The PDK used here is ASAP7 with modified .lib files: the timing, capacitance and power values were changed, while the .lef, .gds and wire RC files are unchanged. All results below are for the modified .lib, and differ from what the original PDK gives.

--- src/rtl/dmx_1to2_stream_if.sv ---
// Bundle of the input stream and the two output streams of the 1-to-2 demux.
interface dmx_1to2_stream_if #(
    parameter int NB_INPUT = 32,
    parameter int NB_COUNT = 16
);
    logic [NB_INPUT-1:0] i_data;
    logic                i_sel;
    logic                i_valid;
    logic                o_ready;
    logic [NB_INPUT-1:0] o_a_data;
    logic                o_a_valid;
    logic                i_a_ready;
    logic [NB_INPUT-1:0] o_b_data;
    logic                o_b_valid;
    logic                i_b_ready;
    logic [NB_COUNT-1:0] o_a_count;
    logic [NB_COUNT-1:0] o_b_count;

    // Demux side
    modport slave (
        input  i_data, i_sel, i_valid, i_a_ready, i_b_ready,
        output o_ready, o_a_data, o_a_valid, o_b_data, o_b_valid, o_a_count, o_b_count
    );

    // Producer/consumer side
    modport master (
        output i_data, i_sel, i_valid, i_a_ready, i_b_ready,
        input  o_ready, o_a_data, o_a_valid, o_b_data, o_b_valid, o_a_count, o_b_count
    );
endinterface

--- src/rtl/dmx_1to2_stream.sv ---
// Registered 1-to-2 stream demultiplexer with one holding slot per output
// and a saturating transfer counter per output.
module dmx_1to2_stream #(
    parameter int NB_INPUT = 32,
    parameter int NB_COUNT = 16
) (
    input logic                   i_clk,
    input logic                   i_rst,
    dmx_1to2_stream_if.slave      bus
);
    logic [NB_INPUT-1:0] r_a_data;
    logic                r_a_valid;
    logic [NB_INPUT-1:0] r_b_data;
    logic                r_b_valid;
    logic [NB_COUNT-1:0] r_a_count;
    logic [NB_COUNT-1:0] r_b_count;

    logic w_free_a;
    logic w_free_b;
    logic w_ready;
    logic w_acc;
    logic w_load_a;
    logic w_load_b;
    logic w_hs_a;
    logic w_hs_b;

    // Slot availability, accept and handshake decode; i_valid never reaches o_ready
    always_comb begin
        w_free_a = ~r_a_valid | bus.i_a_ready;
        w_free_b = ~r_b_valid | bus.i_b_ready;
        w_ready  = bus.i_sel ? w_free_b : w_free_a;
        w_acc    = bus.i_valid & w_ready;
        w_load_a = w_acc & ~bus.i_sel;
        w_load_b = w_acc & bus.i_sel;
        w_hs_a   = r_a_valid & bus.i_a_ready;
        w_hs_b   = r_b_valid & bus.i_b_ready;
    end

    // Slot A: a load wins over a drain so back-to-back words keep valid high
    always_ff @(posedge i_clk) begin
        if (i_rst) begin
            r_a_data  <= '0;
            r_a_valid <= 1'b0;
        end else if (w_load_a) begin
            r_a_data  <= bus.i_data;
            r_a_valid <= 1'b1;
        end else if (w_hs_a) begin
            r_a_valid <= 1'b0;
        end
    end

    // Slot B: same behaviour as slot A, fully independent
    always_ff @(posedge i_clk) begin
        if (i_rst) begin
            r_b_data  <= '0;
            r_b_valid <= 1'b0;
        end else if (w_load_b) begin
            r_b_data  <= bus.i_data;
            r_b_valid <= 1'b1;
        end else if (w_hs_b) begin
            r_b_valid <= 1'b0;
        end
    end

    // Saturating transfer counters, one per output handshake
    always_ff @(posedge i_clk) begin
        if (i_rst) begin
            r_a_count <= '0;
            r_b_count <= '0;
        end else begin
            if (w_hs_a && (r_a_count != {NB_COUNT{1'b1}})) begin
                r_a_count <= r_a_count + NB_COUNT'(1);
            end
            if (w_hs_b && (r_b_count != {NB_COUNT{1'b1}})) begin
                r_b_count <= r_b_count + NB_COUNT'(1);
            end
        end
    end

    assign bus.o_ready   = w_ready;
    assign bus.o_a_data  = r_a_data;
    assign bus.o_a_valid = r_a_valid;
    assign bus.o_b_data  = r_b_data;
    assign bus.o_b_valid = r_b_valid;
    assign bus.o_a_count = r_a_count;
    assign bus.o_b_count = r_b_count;
endmodule

--- src/flat_wrapper.sv ---
// flat-port wrapper written by rule: the top's interface ports become plain ports
module dmx_1to2_stream_flat 
#(
    parameter int NB_INPUT = 32,
    parameter int NB_COUNT = 16
)
  (i_clk, i_rst, bus_i_data, bus_i_sel, bus_i_valid, bus_i_a_ready, bus_i_b_ready, bus_o_ready, bus_o_a_data, bus_o_a_valid, bus_o_b_data, bus_o_b_valid, bus_o_a_count, bus_o_b_count);
  dmx_1to2_stream_if #(.NB_INPUT(NB_INPUT), .NB_COUNT(NB_COUNT)) bus_i ();
  input logic i_clk;
  input logic i_rst;
  input wire logic [$bits(bus_i.i_data)-1:0] bus_i_data;
  input wire logic [$bits(bus_i.i_sel)-1:0] bus_i_sel;
  input wire logic [$bits(bus_i.i_valid)-1:0] bus_i_valid;
  input wire logic [$bits(bus_i.i_a_ready)-1:0] bus_i_a_ready;
  input wire logic [$bits(bus_i.i_b_ready)-1:0] bus_i_b_ready;
  output wire logic [$bits(bus_i.o_ready)-1:0] bus_o_ready;
  output wire logic [$bits(bus_i.o_a_data)-1:0] bus_o_a_data;
  output wire logic [$bits(bus_i.o_a_valid)-1:0] bus_o_a_valid;
  output wire logic [$bits(bus_i.o_b_data)-1:0] bus_o_b_data;
  output wire logic [$bits(bus_i.o_b_valid)-1:0] bus_o_b_valid;
  output wire logic [$bits(bus_i.o_a_count)-1:0] bus_o_a_count;
  output wire logic [$bits(bus_i.o_b_count)-1:0] bus_o_b_count;
  assign bus_i.i_data = bus_i_data;
  assign bus_i.i_sel = bus_i_sel;
  assign bus_i.i_valid = bus_i_valid;
  assign bus_i.i_a_ready = bus_i_a_ready;
  assign bus_i.i_b_ready = bus_i_b_ready;
  assign bus_o_ready = bus_i.o_ready;
  assign bus_o_a_data = bus_i.o_a_data;
  assign bus_o_a_valid = bus_i.o_a_valid;
  assign bus_o_b_data = bus_i.o_b_data;
  assign bus_o_b_valid = bus_i.o_b_valid;
  assign bus_o_a_count = bus_i.o_a_count;
  assign bus_o_b_count = bus_i.o_b_count;
  dmx_1to2_stream #(.NB_INPUT(NB_INPUT), .NB_COUNT(NB_COUNT)) u_core (.i_clk(i_clk), .i_rst(i_rst), .bus(bus_i));
endmodule
--- config.mk ---
export PLATFORM = asap7
export DESIGN_NAME = dmx_1to2_stream_flat
export DESIGN_NICKNAME = d
export VERILOG_FILES = /design/src/rtl/dmx_1to2_stream_if.sv /design/src/rtl/dmx_1to2_stream.sv /design/src/flat_wrapper.sv
export SDC_FILE = /design/constraint.sdc
export NUM_CORES = 1
export LEC_CHECK = 0
export BC_NLDM_LIB_FILES = /design/modified/asap7sc7p5t_AO_RVT_FF_nldm_211120.lib /design/modified/asap7sc7p5t_INVBUF_RVT_FF_nldm_220122.lib /design/modified/asap7sc7p5t_OA_RVT_FF_nldm_211120.lib /design/modified/asap7sc7p5t_SIMPLE_RVT_FF_nldm_211120.lib /design/modified/asap7sc7p5t_SEQ_RVT_FF_nldm_220123.lib
export BUFFER_PORTS_ARGS = -buffer_cell BUFx2_ASAP7_75t_R
export CAP_MARGIN = 5
export CORE_MARGIN = 0.5
export CORE_UTILIZATION = 30
export CORNER = BC
export CTS_BUF_LIST = BUFx8_ASAP7_75t_R
export CTS_CLUSTER_SIZE = 30
export DETAILED_ROUTE_END_ITERATION = 8
export GPL_TIMING_DRIVEN = 0
export PLACE_DENSITY = 0.51
export RECOVER_POWER = 25
export SETUP_SLACK_MARGIN = 15.0
export SYNTH_ARGS = -nofsm -noshare
export SYNTH_HDL_FRONTEND = slang
export SYNTH_SLANG_ARGS = --single-unit
--- constraint.sdc ---
# times in ps, capacitances in fF
create_clock -name i_clk -period 146 [get_ports i_clk]
set_input_delay 29.2 -clock i_clk [delete_from_list [all_inputs] [get_ports i_clk]]
set_output_delay 29.2 -clock i_clk [all_outputs]
set_load 1 [all_outputs]
--- asap7_excerpts/config.mk ---
# Some lines of asap7/config.mk
# A value set with ?= is a default, which the design's own settings replace.
export DONT_USE_CELLS          = *x1p*_ASAP7* *xp*_ASAP7*
export DONT_USE_CELLS          += SDF* ICG*
export PLACE_DENSITY ?= 0.60
export MIN_ROUTING_LAYER       ?= M2
export MIN_CLK_ROUTING_LAYER   ?= M4
export MAX_ROUTING_LAYER       ?= M7
--- asap7_excerpts/tech.lef ---
# Some lines of asap7/lef/asap7_tech_1x_201209.lef
LAYER M1
  TYPE ROUTING ;
  DIRECTION VERTICAL ;
  PITCH 0.036 ;
  WIDTH 0.018 ;
END M1
LAYER M2
  TYPE ROUTING ;
  DIRECTION HORIZONTAL ;
  WIDTH 0.018 ;
  PITCH 0.045 0.036 ;
END M2
LAYER M3
  TYPE ROUTING ;
  DIRECTION VERTICAL ;
  PITCH 0.036 ;
  WIDTH 0.018 ;
END M3
LAYER M4
  TYPE ROUTING ;
  DIRECTION HORIZONTAL ;
  PITCH 0.048 ;
  WIDTH 0.024 ;
END M4
LAYER M5
  TYPE ROUTING ;
  DIRECTION VERTICAL ;
  PITCH 0.048 ;
  WIDTH 0.024 ;
END M5
LAYER M6
  TYPE ROUTING ;
  DIRECTION HORIZONTAL ;
  PITCH 0.064 ;
  WIDTH 0.032 ;
END M6
LAYER M7
  TYPE ROUTING ;
  DIRECTION VERTICAL ;
  PITCH 0.064 ;
  WIDTH 0.032 ;
  TYPE ROUTING ;
  DIRECTION VERTICAL ;
END M7
# Some lines of asap7/lef/asap7sc7p5t_28_R_1x_220121a.lef
SITE asap7sc7p5t
  CLASS CORE ;
  SIZE 0.054 BY 0.270 ;
END asap7sc7p5t
--- asap7_excerpts/setRC.tcl ---
# Some lines of asap7/setRC.tcl
# Resistance in kohm and capacitance in fF, per um of wire. Final timing uses extracted values instead.
set_layer_rc -layer M2 -resistance 4.62311E-02 -capacitance 1.84542E-01
set_layer_rc -layer M3 -resistance 3.63251E-02 -capacitance 1.53955E-01
set_layer_rc -layer M4 -resistance 2.03083E-02 -capacitance 1.89434E-01
set_layer_rc -layer M5 -resistance 1.93005E-02 -capacitance 1.71593E-01
set_layer_rc -layer M6 -resistance 1.18619E-02 -capacitance 1.76146E-01
set_layer_rc -layer M7 -resistance 1.25311E-02 -capacitance 1.47030E-01
set_wire_rc -signal -resistance 3.23151E-02 -capacitance 1.73323E-01
set_wire_rc -clock -resistance 5.13971E-02 -capacitance 1.44549E-01
--- asap7_excerpts/modified/cells.lib ---
/* modified .lib (not the original values) */
/* An excerpt, not the whole library; the values are the modified ones that the flow read. It holds,
   for a selection of cell families, the type with the most instances after synthesis of run 1. Some
   cells of the worst setup path after layout of run 1 are included. Some of that path's arcs have
   their delay table, with only the index points near the path's slews and loads. Where several
   tables fit an arc's edges, the slowest sets its delay; tables that set no delay on this path are
   left out. Further tables are examples, with their first few index points only. All files have the
   units and conditions of the first. Other cells, attributes and tables are omitted. */
/* /design/modified/asap7sc7p5t_AO_RVT_FF_nldm_211120.lib (modified) */
library (asap7sc7p5t_AO_RVT_FF_nldm_211120) {
  delay_model : table_lookup;
  capacitive_load_unit (1,ff);
  leakage_power_unit : "1pW";
  time_unit : "1ps";
  voltage_unit : "1V";
  nom_voltage : 0.77;
  lu_table_template (delay_template_7x7_x1) {
    variable_1 : input_net_transition;
    variable_2 : total_output_net_capacitance;
  }
  cell (AOI21x1_ASAP7_75t_R) {
    area : 0.11664;
    leakage_power () {
      value : 133.308;
    }
    pin (Y) {
      direction : output;
      function : "(!A1 * !B) + (!A2 * !B)";
      max_capacitance : 23.04;
      timing () {
        related_pin : "A1";
        timing_sense : negative_unate;
        timing_type : combinational;
        cell_rise (delay_template_7x7_x1) {
          index_1 ("5, 10, 20");
          index_2 ("0.36, 0.72");
          values ( \
            "4.53579, 5.32332", \
            "5.25035, 6.12584", \
            "6.22798, 7.23607" \
          );
        }
      }
    }
    pin (A1) {
      direction : input;
      capacitance : 1.22739;
    }
    pin (A2) {
      direction : input;
      capacitance : 1.07887;
    }
    pin (B) {
      direction : input;
      capacitance : 1.2292;
    }
  }
}
/* /design/modified/asap7sc7p5t_INVBUF_RVT_FF_nldm_220122.lib (modified) */
library (asap7sc7p5t_INVBUF_RVT_FF_nldm_211120) {
  lu_table_template (delay_template_7x7_x1) {
    variable_1 : input_net_transition;
    variable_2 : total_output_net_capacitance;
  }
  cell (BUFx2_ASAP7_75t_R) {
    area : 0.0729;
    leakage_power () {
      value : 133.077;
    }
    pin (Y) {
      direction : output;
      function : "A";
      max_capacitance : 92.16;
    }
    pin (A) {
      direction : input;
      capacitance : 0.444322;
    }
  }
  cell (BUFx3_ASAP7_75t_R) {
    area : 0.08748;
    pin (Y) {
      direction : output;
      function : "A";
      max_capacitance : 92.16;
      timing () {
        related_pin : "A";
        timing_sense : positive_unate;
        timing_type : combinational;
        cell_fall (delay_template_7x7_x1) {
          index_1 ("5, 10");
          index_2 ("1.44, 2.88");
          values ( \
            "12.5406, 14.1993", \
            "14.2029, 15.8628" \
          );
        }
      }
    }
    pin (A) {
      direction : input;
      capacitance : 0.534005;
    }
  }
  cell (BUFx6f_ASAP7_75t_R) {
    area : 0.1458;
    pin (Y) {
      direction : output;
      function : "A";
      max_capacitance : 184.32;
      timing () {
        related_pin : "A";
        timing_sense : positive_unate;
        timing_type : combinational;
        cell_fall (delay_template_7x7_x1) {
          index_1 ("5, 10, 20");
          index_2 ("2.88, 5.76, 11.52");
          values ( \
            "12.012, 13.6918, 16.5147", \
            "13.7661, 15.4336, 18.2774", \
            "16.9338, 18.6272, 21.4189" \
          );
        }
      }
    }
    pin (A) {
      direction : input;
      capacitance : 1.02653;
    }
  }
  cell (INVx1_ASAP7_75t_R) {
    area : 0.04374;
    leakage_power () {
      value : 34.8993;
    }
    pin (Y) {
      direction : output;
      function : "!A";
      max_capacitance : 46.08;
      timing () {
        related_pin : "A";
        timing_sense : negative_unate;
        timing_type : combinational;
        cell_rise (delay_template_7x7_x1) {
          index_1 ("5, 10");
          index_2 ("0.72, 1.44, 2.88");
          values ( \
            "3.96401, 5.47127, 8.42272", \
            "5.09206, 6.75476, 9.69291" \
          );
        }
      }
    }
    pin (A) {
      direction : input;
      capacitance : 0.615344;
    }
  }
}
/* /design/modified/asap7sc7p5t_OA_RVT_FF_nldm_211120.lib (modified) */
library (asap7sc7p5t_OA_RVT_FF_nldm_211120) {
  lu_table_template (delay_template_7x7_x1) {
    variable_1 : input_net_transition;
    variable_2 : total_output_net_capacitance;
  }
  power_lut_template (power_template_7x7_x1) {
    variable_1 : input_transition_time;
    variable_2 : total_output_net_capacitance;
  }
  cell (OA211x2_ASAP7_75t_R) {
    area : 0.11664;
    leakage_power () {
      value : 154.917;
    }
    pin (Y) {
      direction : output;
      function : "(A1 * B * C) + (A2 * B * C)";
      max_capacitance : 92.16;
      internal_power () {
        related_pin : "C";
        when : "(!A1 * A2 * B)";
        rise_power (power_template_7x7_x1) {
          index_1 ("5, 10, 20");
          index_2 ("1.44, 2.88");
          values ( \
            "0.217684, 0.223375", \
            "0.215665, 0.221163", \
            "0.21316, 0.217805" \
          );
        }
      }
    }
    pin (A1) {
      direction : input;
      capacitance : 0.606106;
    }
    pin (A2) {
      direction : input;
      capacitance : 0.638869;
    }
    pin (B) {
      direction : input;
      capacitance : 0.489459;
    }
    pin (C) {
      direction : input;
      capacitance : 0.500932;
    }
  }
  cell (OA21x2_ASAP7_75t_R) {
    area : 0.10206;
    pin (Y) {
      direction : output;
      function : "(A1 * B) + (A2 * B)";
      max_capacitance : 92.16;
      timing () {
        related_pin : "B";
        timing_sense : positive_unate;
        timing_type : combinational;
        when : "(A1 * A2)";
        cell_fall (delay_template_7x7_x1) {
          index_1 ("5, 10");
          index_2 ("1.44, 2.88");
          values ( \
            "10.5975, 12.3689", \
            "12.0149, 13.7643" \
          );
        }
      }
    }
    pin (A1) {
      direction : input;
      capacitance : 0.69256;
    }
    pin (A2) {
      direction : input;
      capacitance : 0.726309;
    }
    pin (B) {
      direction : input;
      capacitance : 0.71268;
    }
  }
}
/* /design/modified/asap7sc7p5t_SIMPLE_RVT_FF_nldm_211120.lib (modified) */
library (asap7sc7p5t_SIMPLE_RVT_FF_nldm_250407) {
  lu_table_template (delay_template_7x7) {
    variable_1 : input_net_transition;
    variable_2 : total_output_net_capacitance;
  }
  power_lut_template (power_template_7x7) {
    variable_1 : input_transition_time;
    variable_2 : total_output_net_capacitance;
  }
  cell (AND2x2_ASAP7_75t_R) {
    area : 0.08748;
    cell_leakage_power : 100.528;
    leakage_power () {
      value : 100.528;
    }
    pin (Y) {
      direction : output;
      function : "(A * B)";
      max_capacitance : 92.16;
      timing () {
        related_pin : "A";
        timing_sense : positive_unate;
        timing_type : combinational;
        cell_rise (delay_template_7x7) {
          index_1 ("5, 10");
          index_2 ("1.44, 2.88");
          values ( \
            "18.0316, 21.1191", \
            "19.2351, 22.3197" \
          );
        }
      }
    }
    pin (A) {
      direction : input;
      capacitance : 0.435456;
    }
    pin (B) {
      direction : input;
      capacitance : 0.444298;
    }
  }
  cell (NAND2x1_ASAP7_75t_R) {
    area : 0.08748;
    cell_leakage_power : 93.4692;
    leakage_power () {
      value : 93.4692;
    }
    pin (Y) {
      direction : output;
      function : "(!A) + (!B)";
      max_capacitance : 46.08;
      timing () {
        related_pin : "A";
        timing_sense : negative_unate;
        timing_type : combinational;
        cell_rise (delay_template_7x7) {
          index_1 ("5, 10");
          index_2 ("0.72, 1.44, 2.88");
          values ( \
            "6.35905, 8.0009, 11.1924", \
            "7.70306, 9.35472, 12.568" \
          );
        }
      }
      internal_power () {
        related_pin : "B";
        rise_power (power_template_7x7) {
          index_1 ("5, 10");
          index_2 ("0.72, 1.44, 2.88");
          values ( \
            "0.378128, 0.413417, 0.445704", \
            "0.344875, 0.375492, 0.411102" \
          );
        }
      }
    }
    pin (A) {
      direction : input;
      capacitance : 0.798445;
    }
    pin (B) {
      direction : input;
      capacitance : 0.799607;
    }
  }
  cell (NOR3x1_ASAP7_75t_R) {
    area : 0.16038;
    cell_leakage_power : 80.0031;
    leakage_power () {
      value : 80.0031;
    }
    pin (Y) {
      direction : output;
      function : "(!A * !B * !C)";
      max_capacitance : 46.08;
      timing () {
        related_pin : "A";
        timing_sense : negative_unate;
        timing_type : combinational;
        cell_rise (delay_template_7x7) {
          index_1 ("5, 10, 20");
          index_2 ("0.72, 1.44, 2.88");
          values ( \
            "7.40048, 9.67741, 14.0547", \
            "8.90351, 11.2109, 15.6006", \
            "10.8024, 13.8399, 18.8737" \
          );
        }
      }
    }
    pin (A) {
      direction : input;
      capacitance : 1.5644;
    }
    pin (B) {
      direction : input;
      capacitance : 1.52217;
    }
    pin (C) {
      direction : input;
      capacitance : 1.47935;
    }
  }
  cell (OR3x1_ASAP7_75t_R) {
    area : 0.08748;
    pin (Y) {
      direction : output;
      function : "(A) + (B) + (C)";
      max_capacitance : 46.08;
      timing () {
        related_pin : "A";
        timing_sense : positive_unate;
        timing_type : combinational;
        cell_fall (delay_template_7x7) {
          index_1 ("5, 10, 20");
          index_2 ("0.72, 1.44, 2.88");
          values ( \
            "11.6994, 13.3663, 16.1308", \
            "12.4999, 14.1605, 16.9293", \
            "14.3514, 16.0106, 18.7795" \
          );
        }
      }
    }
    pin (A) {
      direction : input;
      capacitance : 0.529493;
    }
    pin (B) {
      direction : input;
      capacitance : 0.496681;
    }
    pin (C) {
      direction : input;
      capacitance : 0.523477;
    }
  }
  cell (OR4x1_ASAP7_75t_R) {
    area : 0.10206;
    cell_leakage_power : 81.9481;
    leakage_power () {
      value : 81.9481;
    }
    pin (Y) {
      direction : output;
      function : "(A) + (B) + (C) + (D)";
      max_capacitance : 46.08;
    }
    pin (A) {
      direction : input;
      capacitance : 0.532113;
    }
    pin (B) {
      direction : input;
      capacitance : 0.497052;
    }
    pin (C) {
      direction : input;
      capacitance : 0.495991;
    }
    pin (D) {
      direction : input;
      capacitance : 0.510659;
    }
  }
  cell (XNOR2x2_ASAP7_75t_R) {
    area : 0.16038;
    cell_leakage_power : 223.829;
    leakage_power () {
      value : 223.829;
    }
    pin (Y) {
      direction : output;
      function : "(A * B) + (!A * !B)";
      max_capacitance : 92.16;
      timing () {
        related_pin : "A";
        timing_sense : non_unate;
        timing_type : combinational;
        cell_rise (delay_template_7x7) {
          index_1 ("5, 10");
          index_2 ("1.44, 2.88");
          values ( \
            "15.5515, 17.252", \
            "16.418, 18.1226" \
          );
        }
      }
    }
    pin (A) {
      direction : input;
      capacitance : 0.930726;
    }
    pin (B) {
      direction : input;
      capacitance : 0.872332;
    }
  }
}
/* /design/modified/asap7sc7p5t_SEQ_RVT_FF_nldm_220123.lib (modified) */
library (asap7sc7p5t_SEQ_RVT_FF_nldm_220123) {
  lu_table_template (delay_template_7x7) {
    variable_1 : input_net_transition;
    variable_2 : total_output_net_capacitance;
  }
  power_lut_template (passive_power_template_7x1) {
    variable_1 : input_transition_time;
  }
  cell (DFFHQNx1_ASAP7_75t_R) {
    area : 0.2916;
    leakage_power () {
      value : 232.075;
    }
    pin (QN) {
      direction : output;
      function : "IQN";
      max_capacitance : 46.08;
      timing () {
        related_pin : "CLK";
        timing_sense : non_unate;
        timing_type : rising_edge;
        cell_fall (delay_template_7x7) {
          index_1 ("10, 20");
          index_2 ("0.72, 1.44");
          values ( \
            "27.3343, 30.2269", \
            "29.5334, 32.4268" \
          );
        }
      }
    }
    pin (CLK) {
      direction : input;
      capacitance : 0.412388;
      internal_power () {
        when : "(!D * !QN)";
        fall_power (passive_power_template_7x1) {
          index_1 ("5, 10");
          values ( \
            "0.737237, 0.731286" \
          );
        }
      }
    }
    pin (D) {
      direction : input;
      capacitance : 0.490866;
    }
    ff (IQN,IQNN) {
      clocked_on : "CLK";
      next_state : "!D";
    }
  }
}
(results with the modified .lib)
## Use of the excerpt's cells after synthesis of run 1

Cells by type:

| cell type | count | area (µm²) |
|---|---|---|
| INVx1 | 103 | 4.505 |
| DFFHQNx1 | 98 | 28.577 |
| NAND2x1 | 75 | 6.561 |
| OA211x2 | 68 | 7.932 |
| BUFx2 | 23 | 1.677 |
| OR4x1 | 17 | 1.735 |
| OR3x1 | 13 | 1.137 |
| XNOR2x2 | 9 | 1.443 |
| AND2x2 | 9 | 0.787 |
| BUFx3 | 7 | 0.612 |
| AOI21x1 | 6 | 0.700 |
| BUFx6f | 3 | 0.437 |
| NOR3x1 | 2 | 0.321 |
| OA21x2 | 2 | 0.204 |
| types not in the excerpt (17) | 55 | 6.226 |
| all cells | 490 | 62.854 |

## Cell delays on the worst setup path of the routed design of run 1

With extracted wires. A load is pins plus wire; the timer also models wire resistance, so a delay can differ from the table's value at that load.

- Path type: register -> output
- Clock arrival at the launching flip-flop: 40.8 ps

Arc by arc:

| cell type | arc | edges | wire delay to the input (ps) | slew at the input (ps) | fanout | load capacitance (fF) | cell delay (ps) |
|---|---|---|---|---|---|---|---|
| DFFHQNx1 | CLK->QN | rise->fall | 0.0 | 13.9 | 1 | 1.04 | 29.5 |
| BUFx6f | A->Y | fall->fall | 0.0 | 11.9 | 4 | 2.95 | 14.3 |
| OR3x1 | A->Y | fall->fall | 0.3 | 6.3 | 1 | 0.79 | 12.0 |
| OA21x2 | B->Y | fall->fall | 0.1 | 5.7 | 1 | 1.28 | 10.5 |
| BUFx3 | A->Y | fall->fall | 0.3 | 6.6 | 1 | 1.20 | 12.8 |

- Arrival time: 120.7 ps
- Required time: 116.8 ps
- Path slack: -3.9 ps

(results with the modified .lib)
==> results of run 1 <==
logic make-up (layout without fill, tap and decap cells):
logic type	count (synthesis)	after routing	synth area share, %
AND/OR/NAND/NOR	155	155	23.8
buffers and inverters	137	363	11.6
flip-flops	98	98	45.5
AO/OA/AOI/OAI	91	91	16.8
XOR/XNOR	9	9	2.30
how the worst min path moves through the flow:
stage / startpoint / to / slack [ps] / cells past startpoint
3_3_place_gp: u_core.bus.o_b_count[15] / u_core.bus.o_b_count[15] / 29 / 1
4_1_cts: bus_i_data[0] / u_core.bus.o_b_data[0] / 6 / 2
5_1_grt: bus_i_data[17] / u_core.bus.o_a_data[17] / 3 / 2
2_1_floorplan: u_core.bus.o_b_count[15] / u_core.bus.o_b_count[15] / 28 / 1
6_report: bus_i_data[26] / u_core.bus.o_b_data[26] / 7 / 2
3_5_place_dp: u_core.bus.o_b_count[15] / u_core.bus.o_b_count[15] / 29 / 1
timing repair:
action,in CTS,in global routing
setup buffers,37,34
setup endpoints to repair,99,118
pin swaps,63,32
gates cloned,0,4
gates resized for setup,82,37
per-stage QoR:
| step | instance area, um^2 | hold slack, ps | instances | setup TNS [ps] |
|---|---|---|---|---|
| after floorplan | 64.1 | 28.3 | 490 | -9.44 |
| after global placement | 77.0 | 29.4 | 731 | -69.3 |
| after detailed placement | 77.0 | 29.5 | 731 | -70.2 |
| after CTS | 85.9 | 5.76 | 784 | -6.91 |
| after global routing | 90.4 | 3.44 | 822 | -99.6 |
| final | 90.4 | 7.28 | 822 | -12.5 |
Yosys cell counts (3+ instances only):
cell type / n
AND2x2: 9
AND3x1: 9
AO21x1: 4
AOI21x1: 6
BUFx2: 23
BUFx3: 7
BUFx6f: 3
DFFHQNx1: 98
INVx1: 103
NAND2x1: 75
OA211x2: 68
OAI21x1: 9
OR2x2: 6
OR3x1: 13
OR4x1: 17
OR4x2: 4
OR5x1: 7
XNOR2x2: 9
critical path: cells and delay by family, from the launching register on:
kind,cells,cell delay [ps]
buf+inv,2,27
simple gates,1,12
compound gates,1,11
flops,1,29
power by group through the flow:
stage	clock (mW)	combinational, mW	sequential, mW
finish	0.732	0.375	1.12
global route	0.771	0.392	1.12
CTS	0.742	0.360	1.12
detailed placement	0	0.317	1.15
global placement	0	0.317	1.15
floorplan	0	0.199	1.14
per-layer routing:
metal  vias up  part of all wire (%)  track usage, %
M7           -                     0               0
M6           0                     0               0
M5           0                   3.1            2.13
M4          63                   7.5            2.87
M3         266                    45            13.5
M2        2649                    44            18.2
M1        2034                     -               -
layout make-up:
type                            instances  area share (%)
Multi-Input combinational cell        255            32.2
Sequential cell                        98            31.7
Timing Repair Buffer                  210            20.3
Inverter                              104            5.29
Buffer                                 33            4.39
Tap cell                              106            3.42
Clock buffer                            9            1.74
Clock inverter                          7           0.984
registers in the layout, summed over array words and instances, names as in the netlist:
signal	flops
u_core.bus.o_b_data	32
u_core.bus.o_a_valid	1
u_core.bus.o_b_valid	1
u_core.bus.o_b_count	16
u_core.bus.o_a_count	16
u_core.bus.o_a_data	32
==> summary.md, run 1 <==
• 0 — remaining antenna violation count after routing
• u_core.bus.o_a_valid — CP startpoint
• 53 — Site Rows
• register — critical path startpoint category
• 0.525 — routability congestion estimate from global placement
• 97.2 nW — static power due to leakage
• DFFHQNx1 (45%), OA211x2 (13%), NAND2x1 (10%), INVx1 (7.2%), OR4x1 (2.8%) — main area contributors after synthesis
• 83.2% — Max transition margin
• BUFx2 — commonest non-fill, non-tap cell in the layout
• 1 — total of warnings raised by yosys
• 1.70 mW — internal power contribution
• 0.128 um^2 — mean instance size in the synthesized netlist
• 3.04 ps — largest clock skew in the final design
• 0 — Overflow after GRT
• -1 ps — Register-to-Register Setup Slack
• 19 — count of final setup violators
• negative setup slack — violated checks
• 113 um — wire length on M4
• DFFHQNx1 — post-synthesis cell type with the largest combined area
• 7.47% — global-route usage over all layers
• 0 — count of endpoints failing hold in the final timing report
• 4708 — via count of the first global-routing pass
• 121 ps — signal arrival time at the worst endpoint
• -9.81 ps — pre-CTS setup slack
• 15.5 um — vertical extent of the die
• 528 — Net Count, Synth
• 6670 MHz — Max Fclk
• 50.2% — sequential share of power
• reg -> out — Setup Crit Path Kind
• bus_o_ready — worst setup path endpoint
• 24600 nW/um^2 — power per standard cell area
• 0 — # Max-Cap Violations
• 45.5% — area share of the largest cell type after synthesis
• 7 — count of cells along the worst register-to-register path
• 57.0% — fraction of layout instances using a drive strength above 1
• 2.31 mm — wire length of the first global-routing pass
• 521 uW — switching power of the nets
• 103% — Final period util
• 98 — Sinks on Clock Net
• 16.8% — combinational share of power
• 0% — share of async-settable or async-resettable flops after synthesis
• 7670 uV — worst IR drop on VDD
• 42 ps — latest clock arrival within the worst-skew pair
• 31 — number of library cell types mapped by synthesis
• 1094 — total of fill cells in the finished design
• 2.22 mW — total power
• BUFx6f, OR3x1, OA21x2, BUFx3 — CP cell instances
• 29.1 um^2 — total area of multi-input combinational cells
• done — CTS tree
• DFFHQNx1 — cell with the largest stage delay on the worst path
• 137 — I/O Pins
• 45.5% — post-synthesis sequential area ratio
• 490 — cells after synthesis
• 62.9 um^2 — area of the mapped netlist
• 43.8% — area delta synth->final
• 1.83 um — average detailed-routed wire length per instance
• 206 um^2 — placeable core region
• 239 um^2 — die outline area
• 2 — Max Root-Sink Buffers
• -3.87 ps — crit path setup slack, layout
• 4 — iteration count of the initial detailed-routing pass
• 98 — flops & latches, synth
• 665 um — M2 wire length
• 1.50 mm — drt total wl
• 6.10 — Via density
• 43.8% — share of the core filled with cells in the final layout
• 32.9% — clock network fraction of design power
• 28.6 um^2 — Sequential cell area
• u_core.bus.o_a_valid — launch point of the worst reg-to-reg path
• in -> reg — type of the most critical hold path
• 0 — Max Slew Vio Count
• u_core.bus.o_a_data[2] — endpoint of the lowest-slack register-to-register path
• 9 — number of buffers added by the clock tree synthesis step
• 15 ps — clock transition time at the flip-flop clock pins of the worst setup and hold paths
• 0 — remaining routing DRC violations
• 0 — hold_buf cts
• finished with violations — status
• 4 — maximum fanout count along the critical path
• 15.5 um — width of the die
• output pin — Critical Path Sink Type
• 117 ps — critical path data required time
• 113 — 1st-iter DRT viols
• 0 — number of diodes added for antenna fixing
• DFFHQNx1 — most used flip-flop cell after synthesis
• BUFx8 — master cell of the clock root buffer
• 19 — largest net degree at the start of global routing
• 1.04 mm — final HPWL from detailed placement
• 5012 — total number of vias
• 3 — depth of the CTS H-tree
• 677 um — Routed M3 length
• 749 — net total in the final layout
• 150 ps — clock period minus final worst setup slack
• yes — setup repair after global routing missed its margin
• 23.4% — Sw Ratio
• BUFx2 (123), DFFHQNx1 (95), INVx1 (92), BUFx3 (78), OA211x2 (68) — commonest cells after routing, fill and taps aside
• 53.6 ps — actual transition at the worst max-transition pin
• 135 — input/output buffers
• 30.5% — Initial Util
• 29 ps — Crit path largest cell delay
(Power assumes the default switching activity.)
==> inputs of run 2 (changes only) <==
REMOVE_ABC_BUFFERS = 1   (was not set)
(results with the modified .lib)
==> run 2 against run 1 <==
The flow now finishes without violations; clock-buffer cell count unchanged; final area down 3.8%; first-iteration DRC count down 16%; register-to-register slack better by 4 ps; fmax up 3.0%.
==> summary.md, run 2 (same netlist as run 1, synthesis figures left out) <==
• 1.37 mm — drt total wl
• 86.3% — Max transition margin
• DFFHQNx2 — cell with the largest stage delay on the worst path
• completed — status
• done — CTS tree
• 0 — Max Slew Vio Count
• BUFx2 (114), INVx1 (97), DFFHQNx1 (90), NAND2x1 (73), BUFx3 (71) — commonest cells after routing, fill and taps aside
• 6570 uV — worst IR drop on VDD
• 43.9 ps — actual transition at the worst max-transition pin
• 6870 MHz — Max Fclk
• 6.08 — Via density
• in -> reg — type of the most critical hold path
• 110 um — wire length on M4
• 1.72 um — average detailed-routed wire length per instance
• 0 — number of diodes added for antenna fixing
• 4 — maximum fanout count along the critical path
• 2 — Max Root-Sink Buffers
• 3 — depth of the CTS H-tree
• 136 — input/output buffers
• 4840 — total number of vias
• 4 — iteration count of the initial detailed-routing pass
• 474 uW — switching power of the nets
• 0 — Overflow after GRT
• 32.2% — clock network fraction of design power
• 4718 — via count of the first global-routing pass
• 22.1% — Sw Ratio
• OR3x1, OA21x2, BUFx6f — CP cell instances
• 9 — number of buffers added by the clock tree synthesis step
• 86.9 um^2 — post-route cell area
• 116 ps — signal arrival time at the worst endpoint
• 53.3% — fraction of layout instances using a drive strength above 1
• 98 — Sinks on Clock Net
• 37 — largest net degree at the start of global routing
• 41 ps — latest clock arrival within the worst-skew pair
• register — critical path startpoint category
• 0 — # Max-Cap Violations
• yes — setup repair after global routing missed its margin
• 53 — Site Rows
• -61.3 ps — pre-CTS setup slack
• 616 um — M2 wire length
• 38 ps — Crit path largest cell delay
• 0 — count of final setup violators
• 14 ps — clock transition time at the flip-flop clock pins of the worst setup and hold paths
• 1.67 mW — internal power contribution
• 6.87% — global-route usage over all layers
• 75.1 um^2 — placed inst area
• 0.537 — routability congestion estimate from global placement
• 92.5 nW — static power due to leakage
• 0 — remaining routing DRC violations
• 932 um — final HPWL from detailed placement
• 30.5% — Initial Util
• BUFx8 — master cell of the clock root buffer
• BUFx2 — commonest non-fill, non-tap cell in the layout
• 137 — I/O Pins
• 15.7% — combinational share of power
• 145 ps — clock period minus final worst setup slack
• 723 — net total in the final layout
• 15.5 um — vertical extent of the die
• 595 um — Routed M3 length
• 0 — remaining antenna violation count after routing
• 0 — count of endpoints failing hold in the final timing report
• 0.541 ps — crit path setup slack, layout
• 206 um^2 — placeable core region
• output pin — Critical Path Sink Type
• 38.3% — area delta synth->final
• 24600 nW/um^2 — power per standard cell area
• 99.6% — Final period util
• 95 — 1st-iter DRT viols
• reg -> out — Setup Crit Path Kind
• 15.5 um — width of the die
• 2.36 ps — largest clock skew in the final design
• 52.2% — sequential share of power
• 0 — hold_buf cts
• 239 um^2 — die outline area
• 117 ps — critical path data required time
• 2.19 mm — wire length of the first global-routing pass
==> run 2: cell count changes in the layout (fill, tap and decap cells not counted), sizes merged <==
cell	before	now
BUF	252	226
CKINVDC	1	0
INV	110	111
==> run 2: final cells by class <==
| cell class | count | area (um^2) |
|---|---|---|
| Fill cell | 1061 | 119 |
| Tap cell | 106 | 3.09 |
| Multi-Input combinational cell | 255 | 28.1 |
| Timing Repair Buffer | 217 | 20.2 |
| Inverter | 104 | 4.75 |
| Clock buffer | 9 | 1.57 |
| Clock inverter | 7 | 0.525 |
| Sequential cell | 98 | 28.7 |
==> run 2: critical path, delay by kind of cell (launching register included) <==
kind / cells / cell delay [ps]
flops: 1 / 38
simple gates: 1 / 15
buf+inv: 1 / 11
compound gates: 1 / 11
==> run 2: metal layers <==
layer / GRT usage [%] / up-vias / share of wire (%)
M6: 0 / 0 / 0
M4: 2.46 / 63 / 8.0
M7: 0 / - / 0
M5: 2.35 / 0 / 3.4
M3: 12.3 / 280 / 43
M2: 16.7 / 2517 / 45
M1: - / 1980 / -
==> run 2: timing repair <==
| action | 4_1_cts | 5_1_grt |
|---|---|---|
| setup buffers | 47 | 28 |
| pin swaps | 23 | 35 |
| setup endpoints to repair | 105 | 86 |
| resized for setup | 35 | 55 |
==> run 2: worst paths after layout <==
| path | startpoint | endpoint | slack, ps | cells after the start |
|---|---|---|---|---|
| setup reg to reg | u_core.bus.o_a_valid | u_core.bus.o_a_count[2] | 3 | 6 |
| setup / recovery | u_core.bus.o_a_valid | bus_o_ready | 0.5 | 3 |
| hold reg to reg | u_core.bus.o_a_count[15] | u_core.bus.o_a_count[15] | 30 | 1 |
| hold / removal | i_rst | u_core.bus.o_b_valid | 5 | 2 |
==> run 2: power by group through the flow <==
stage                     Sequential, mW  Clock [mW]  Combinational (mW)
after floorplan                     1.14           0               0.184
after global placement              1.15           0               0.310
after detailed placement            1.15           0               0.309
after CTS                           1.12       0.703               0.329
after global routing                1.12       0.730               0.352
final                               1.12       0.688               0.335
==> run 2: per-stage QoR <==
step / hold slack, ps / utilization [%] / cells / total power [mW] / setup TNS (ps)
6_report: 5.20 / 42.1 / 796 / 2.14 / 0
3_3_place_gp: 29.4 / 35.4 / 699 / 1.46 / -11115
4_1_cts: 5.21 / 40.1 / 768 / 2.15 / 0
3_5_place_dp: 29.5 / 36.4 / 705 / 1.46 / -4049
2_1_floorplan: 24.6 / - / 457 / 1.33 / -4940
5_1_grt: 4.10 / 42.1 / 796 / 2.20 / -3.74
==> inputs of run 3 (changes only) <==
CORE_ASPECT_RATIO = 1.4   (was not set)
CORE_MARGIN = not set   (was 0.5)
(results with the modified .lib)
==> run 3 against run 2 <==
Register-to-register slack hardly changed; clock-buffer cell count is 1 higher; largest power group unchanged; cell count is 1.9% higher; global-route usage is 0.59 points lower; non-clock buffer count is 5 lower; worst hold slack better by 0.15 ps.
==> summary.md, run 3 (same netlist as run 1, synthesis figures left out) <==
• 136 — input/output buffers
• 4677 — via count of the first global-routing pass
• 81.6% — Max transition margin
• 41 ps — latest clock arrival within the worst-skew pair
• 59.0 ps — actual transition at the worst max-transition pin
• 137 — I/O Pins
• 52.8% — fraction of layout instances using a drive strength above 1
• DFFHQNx2 — cell with the largest stage delay on the worst path
• 99.2% — Final period util
• 208 um^2 — placeable core region
• 0 — hold_buf cts
• 116 ps — signal arrival time at the worst endpoint
• 117 ps — critical path data required time
• 38 ps — Crit path largest cell delay
• 0 — number of diodes added for antenna fixing
• output pin — Critical Path Sink Type
• reg -> out — Setup Crit Path Kind
• 6.28% — global-route usage over all layers
• 683 um — Routed M3 length
• 34 — largest net degree at the start of global routing
• 2.45 ps — largest clock skew in the final design
• flip-flops — category of cells accounting for the largest share of critical-path delay
• 14.2 um — width of the die
• -69.7 ps — pre-CTS setup slack
• OR3x1, OA21x2, BUFx6f — CP cell instances
• 0 — # Max-Cap Violations
• 75.6 um^2 — placed inst area
• yes — setup repair after global routing missed its margin
• 135 um — wire length on M4
• 2.18 mW — total power
• 3 — depth of the CTS H-tree
• 0 — remaining routing DRC violations
• 0 — count of endpoints failing hold in the final timing report
• 990 um — final HPWL from detailed placement
• 2 ps — Register-to-Register Setup Slack
• 13 ps — clock transition time at the flip-flop clock pins of the worst setup and hold paths
• 550 um — M2 wire length
• 103 — 1st-iter DRT viols
• 87.3 um^2 — post-route cell area
• 1.77 um — average detailed-routed wire length per instance
• 38.9% — area delta synth->final
• 0.553 — routability congestion estimate from global placement
• 63 — Site Rows
• 91.3 nW — static power due to leakage
• 6860 uV — worst IR drop on VDD
• completed — status
• 2 — Max Root-Sink Buffers
• 30.3% — Initial Util
• 19.1 um — vertical extent of the die
• 718 — net total in the final layout
• 0 — remaining antenna violation count after routing
• 4797 — total number of vias
• 9 — number of buffers added by the clock tree synthesis step
• 1.43 mm — drt total wl
• register — critical path startpoint category
• 1.15 ps — crit path setup slack, layout
• BUFx2 (116), INVx1 (97), DFFHQNx1 (90), NAND2x1 (73), OA211x2 (68) — commonest cells after routing, fill and taps aside
• 1 — Buf+Inv Stages, Crit Path
• 42.1% — share of the core filled with cells in the final layout
• 1047 — total of fill cells in the finished design
• 0 — Max Slew Vio Count
• 25000 nW/um^2 — power per standard cell area
• 0 — count of final setup violators
• in -> reg — type of the most critical hold path
• 98 — Sinks on Clock Net
• 0 — Overflow after GRT
• 6900 MHz — Max Fclk
• 5.91 — Via density
• 2.23 mm — wire length of the first global-routing pass
• 3 — iteration count of the initial detailed-routing pass
• BUFx8 — master cell of the clock root buffer
• done — CTS tree
• 145 ps — clock period minus final worst setup slack
• BUFx2 — commonest non-fill, non-tap cell in the layout
• 4 — maximum fanout count along the critical path
• 272 um^2 — die outline area
run 3: changes by cell type in the layout (fill, tap and decap cells not counted), sizes merged:
cell,change
BUF,-4
INV,-1
run 3: repair_timing:
action                     in CTS  in global routing
pin swaps                      29                 29
gates cloned                    1                  2
resized for setup              55                 29
setup buffers                  47                 20
setup endpoints to repair     111                 73
run 3: metal layers:
metal	global-route usage (%)	part of all wire, %
M2	13.3	38
M7	0	0
M5	2.28	4.4
M3	12.4	48
M6	0	0
M4	2.73	9.4
run 3: final cells by class:
type                    count  area (um^2)  area share [%]
well taps                 126         3.67            4.21
clock inverters             6        0.481           0.551
multi-input cells         255         28.2            32.2
clock buffers              10         1.75            2.00
inverters                 104         4.71            5.39
repair buffers            212         19.9            22.7
flip-flops and latches     98         28.7            32.9
run 3: per-stage QoR:
stage	instances	setup TNS (ps)	hold WS, ps
6_report	811	0	5.35
5_1_grt	811	-3.36	3.95
4_1_cts	789	-1.63	6.39
2_1_floorplan	457	-4940	24.6
3_5_place_dp	725	-4287	29.4
3_3_place_gp	719	-10899	29.4
run 3: worst reg2reg max path, delay by kind of cell, from the launching register on:
kind                      cells  stage delay (ps)
xor gates and xnor gates      1               18
DFF                           1               38
buffers and inverters         2               20
and+or+nand+nor               3               63
run 3: where the power goes:
part	internal (mW)	switching [mW]
sequential	1.09	0.0299
clock	0.412	0.307
combinational	0.213	0.133
total	1.71	0.469
run 3: path summary, 6_finish.rpt:
kind / start / end / cells after the start
setup / recovery: u_core.bus.o_a_valid / bus_o_ready / 3
hold / removal: i_rst / u_core.bus.o_b_count[15] / 2
setup reg to reg: u_core.bus.o_a_valid / u_core.bus.o_a_count[5] / 6
hold reg to reg: u_core.bus.o_b_count[15] / u_core.bus.o_b_count[15] / 1
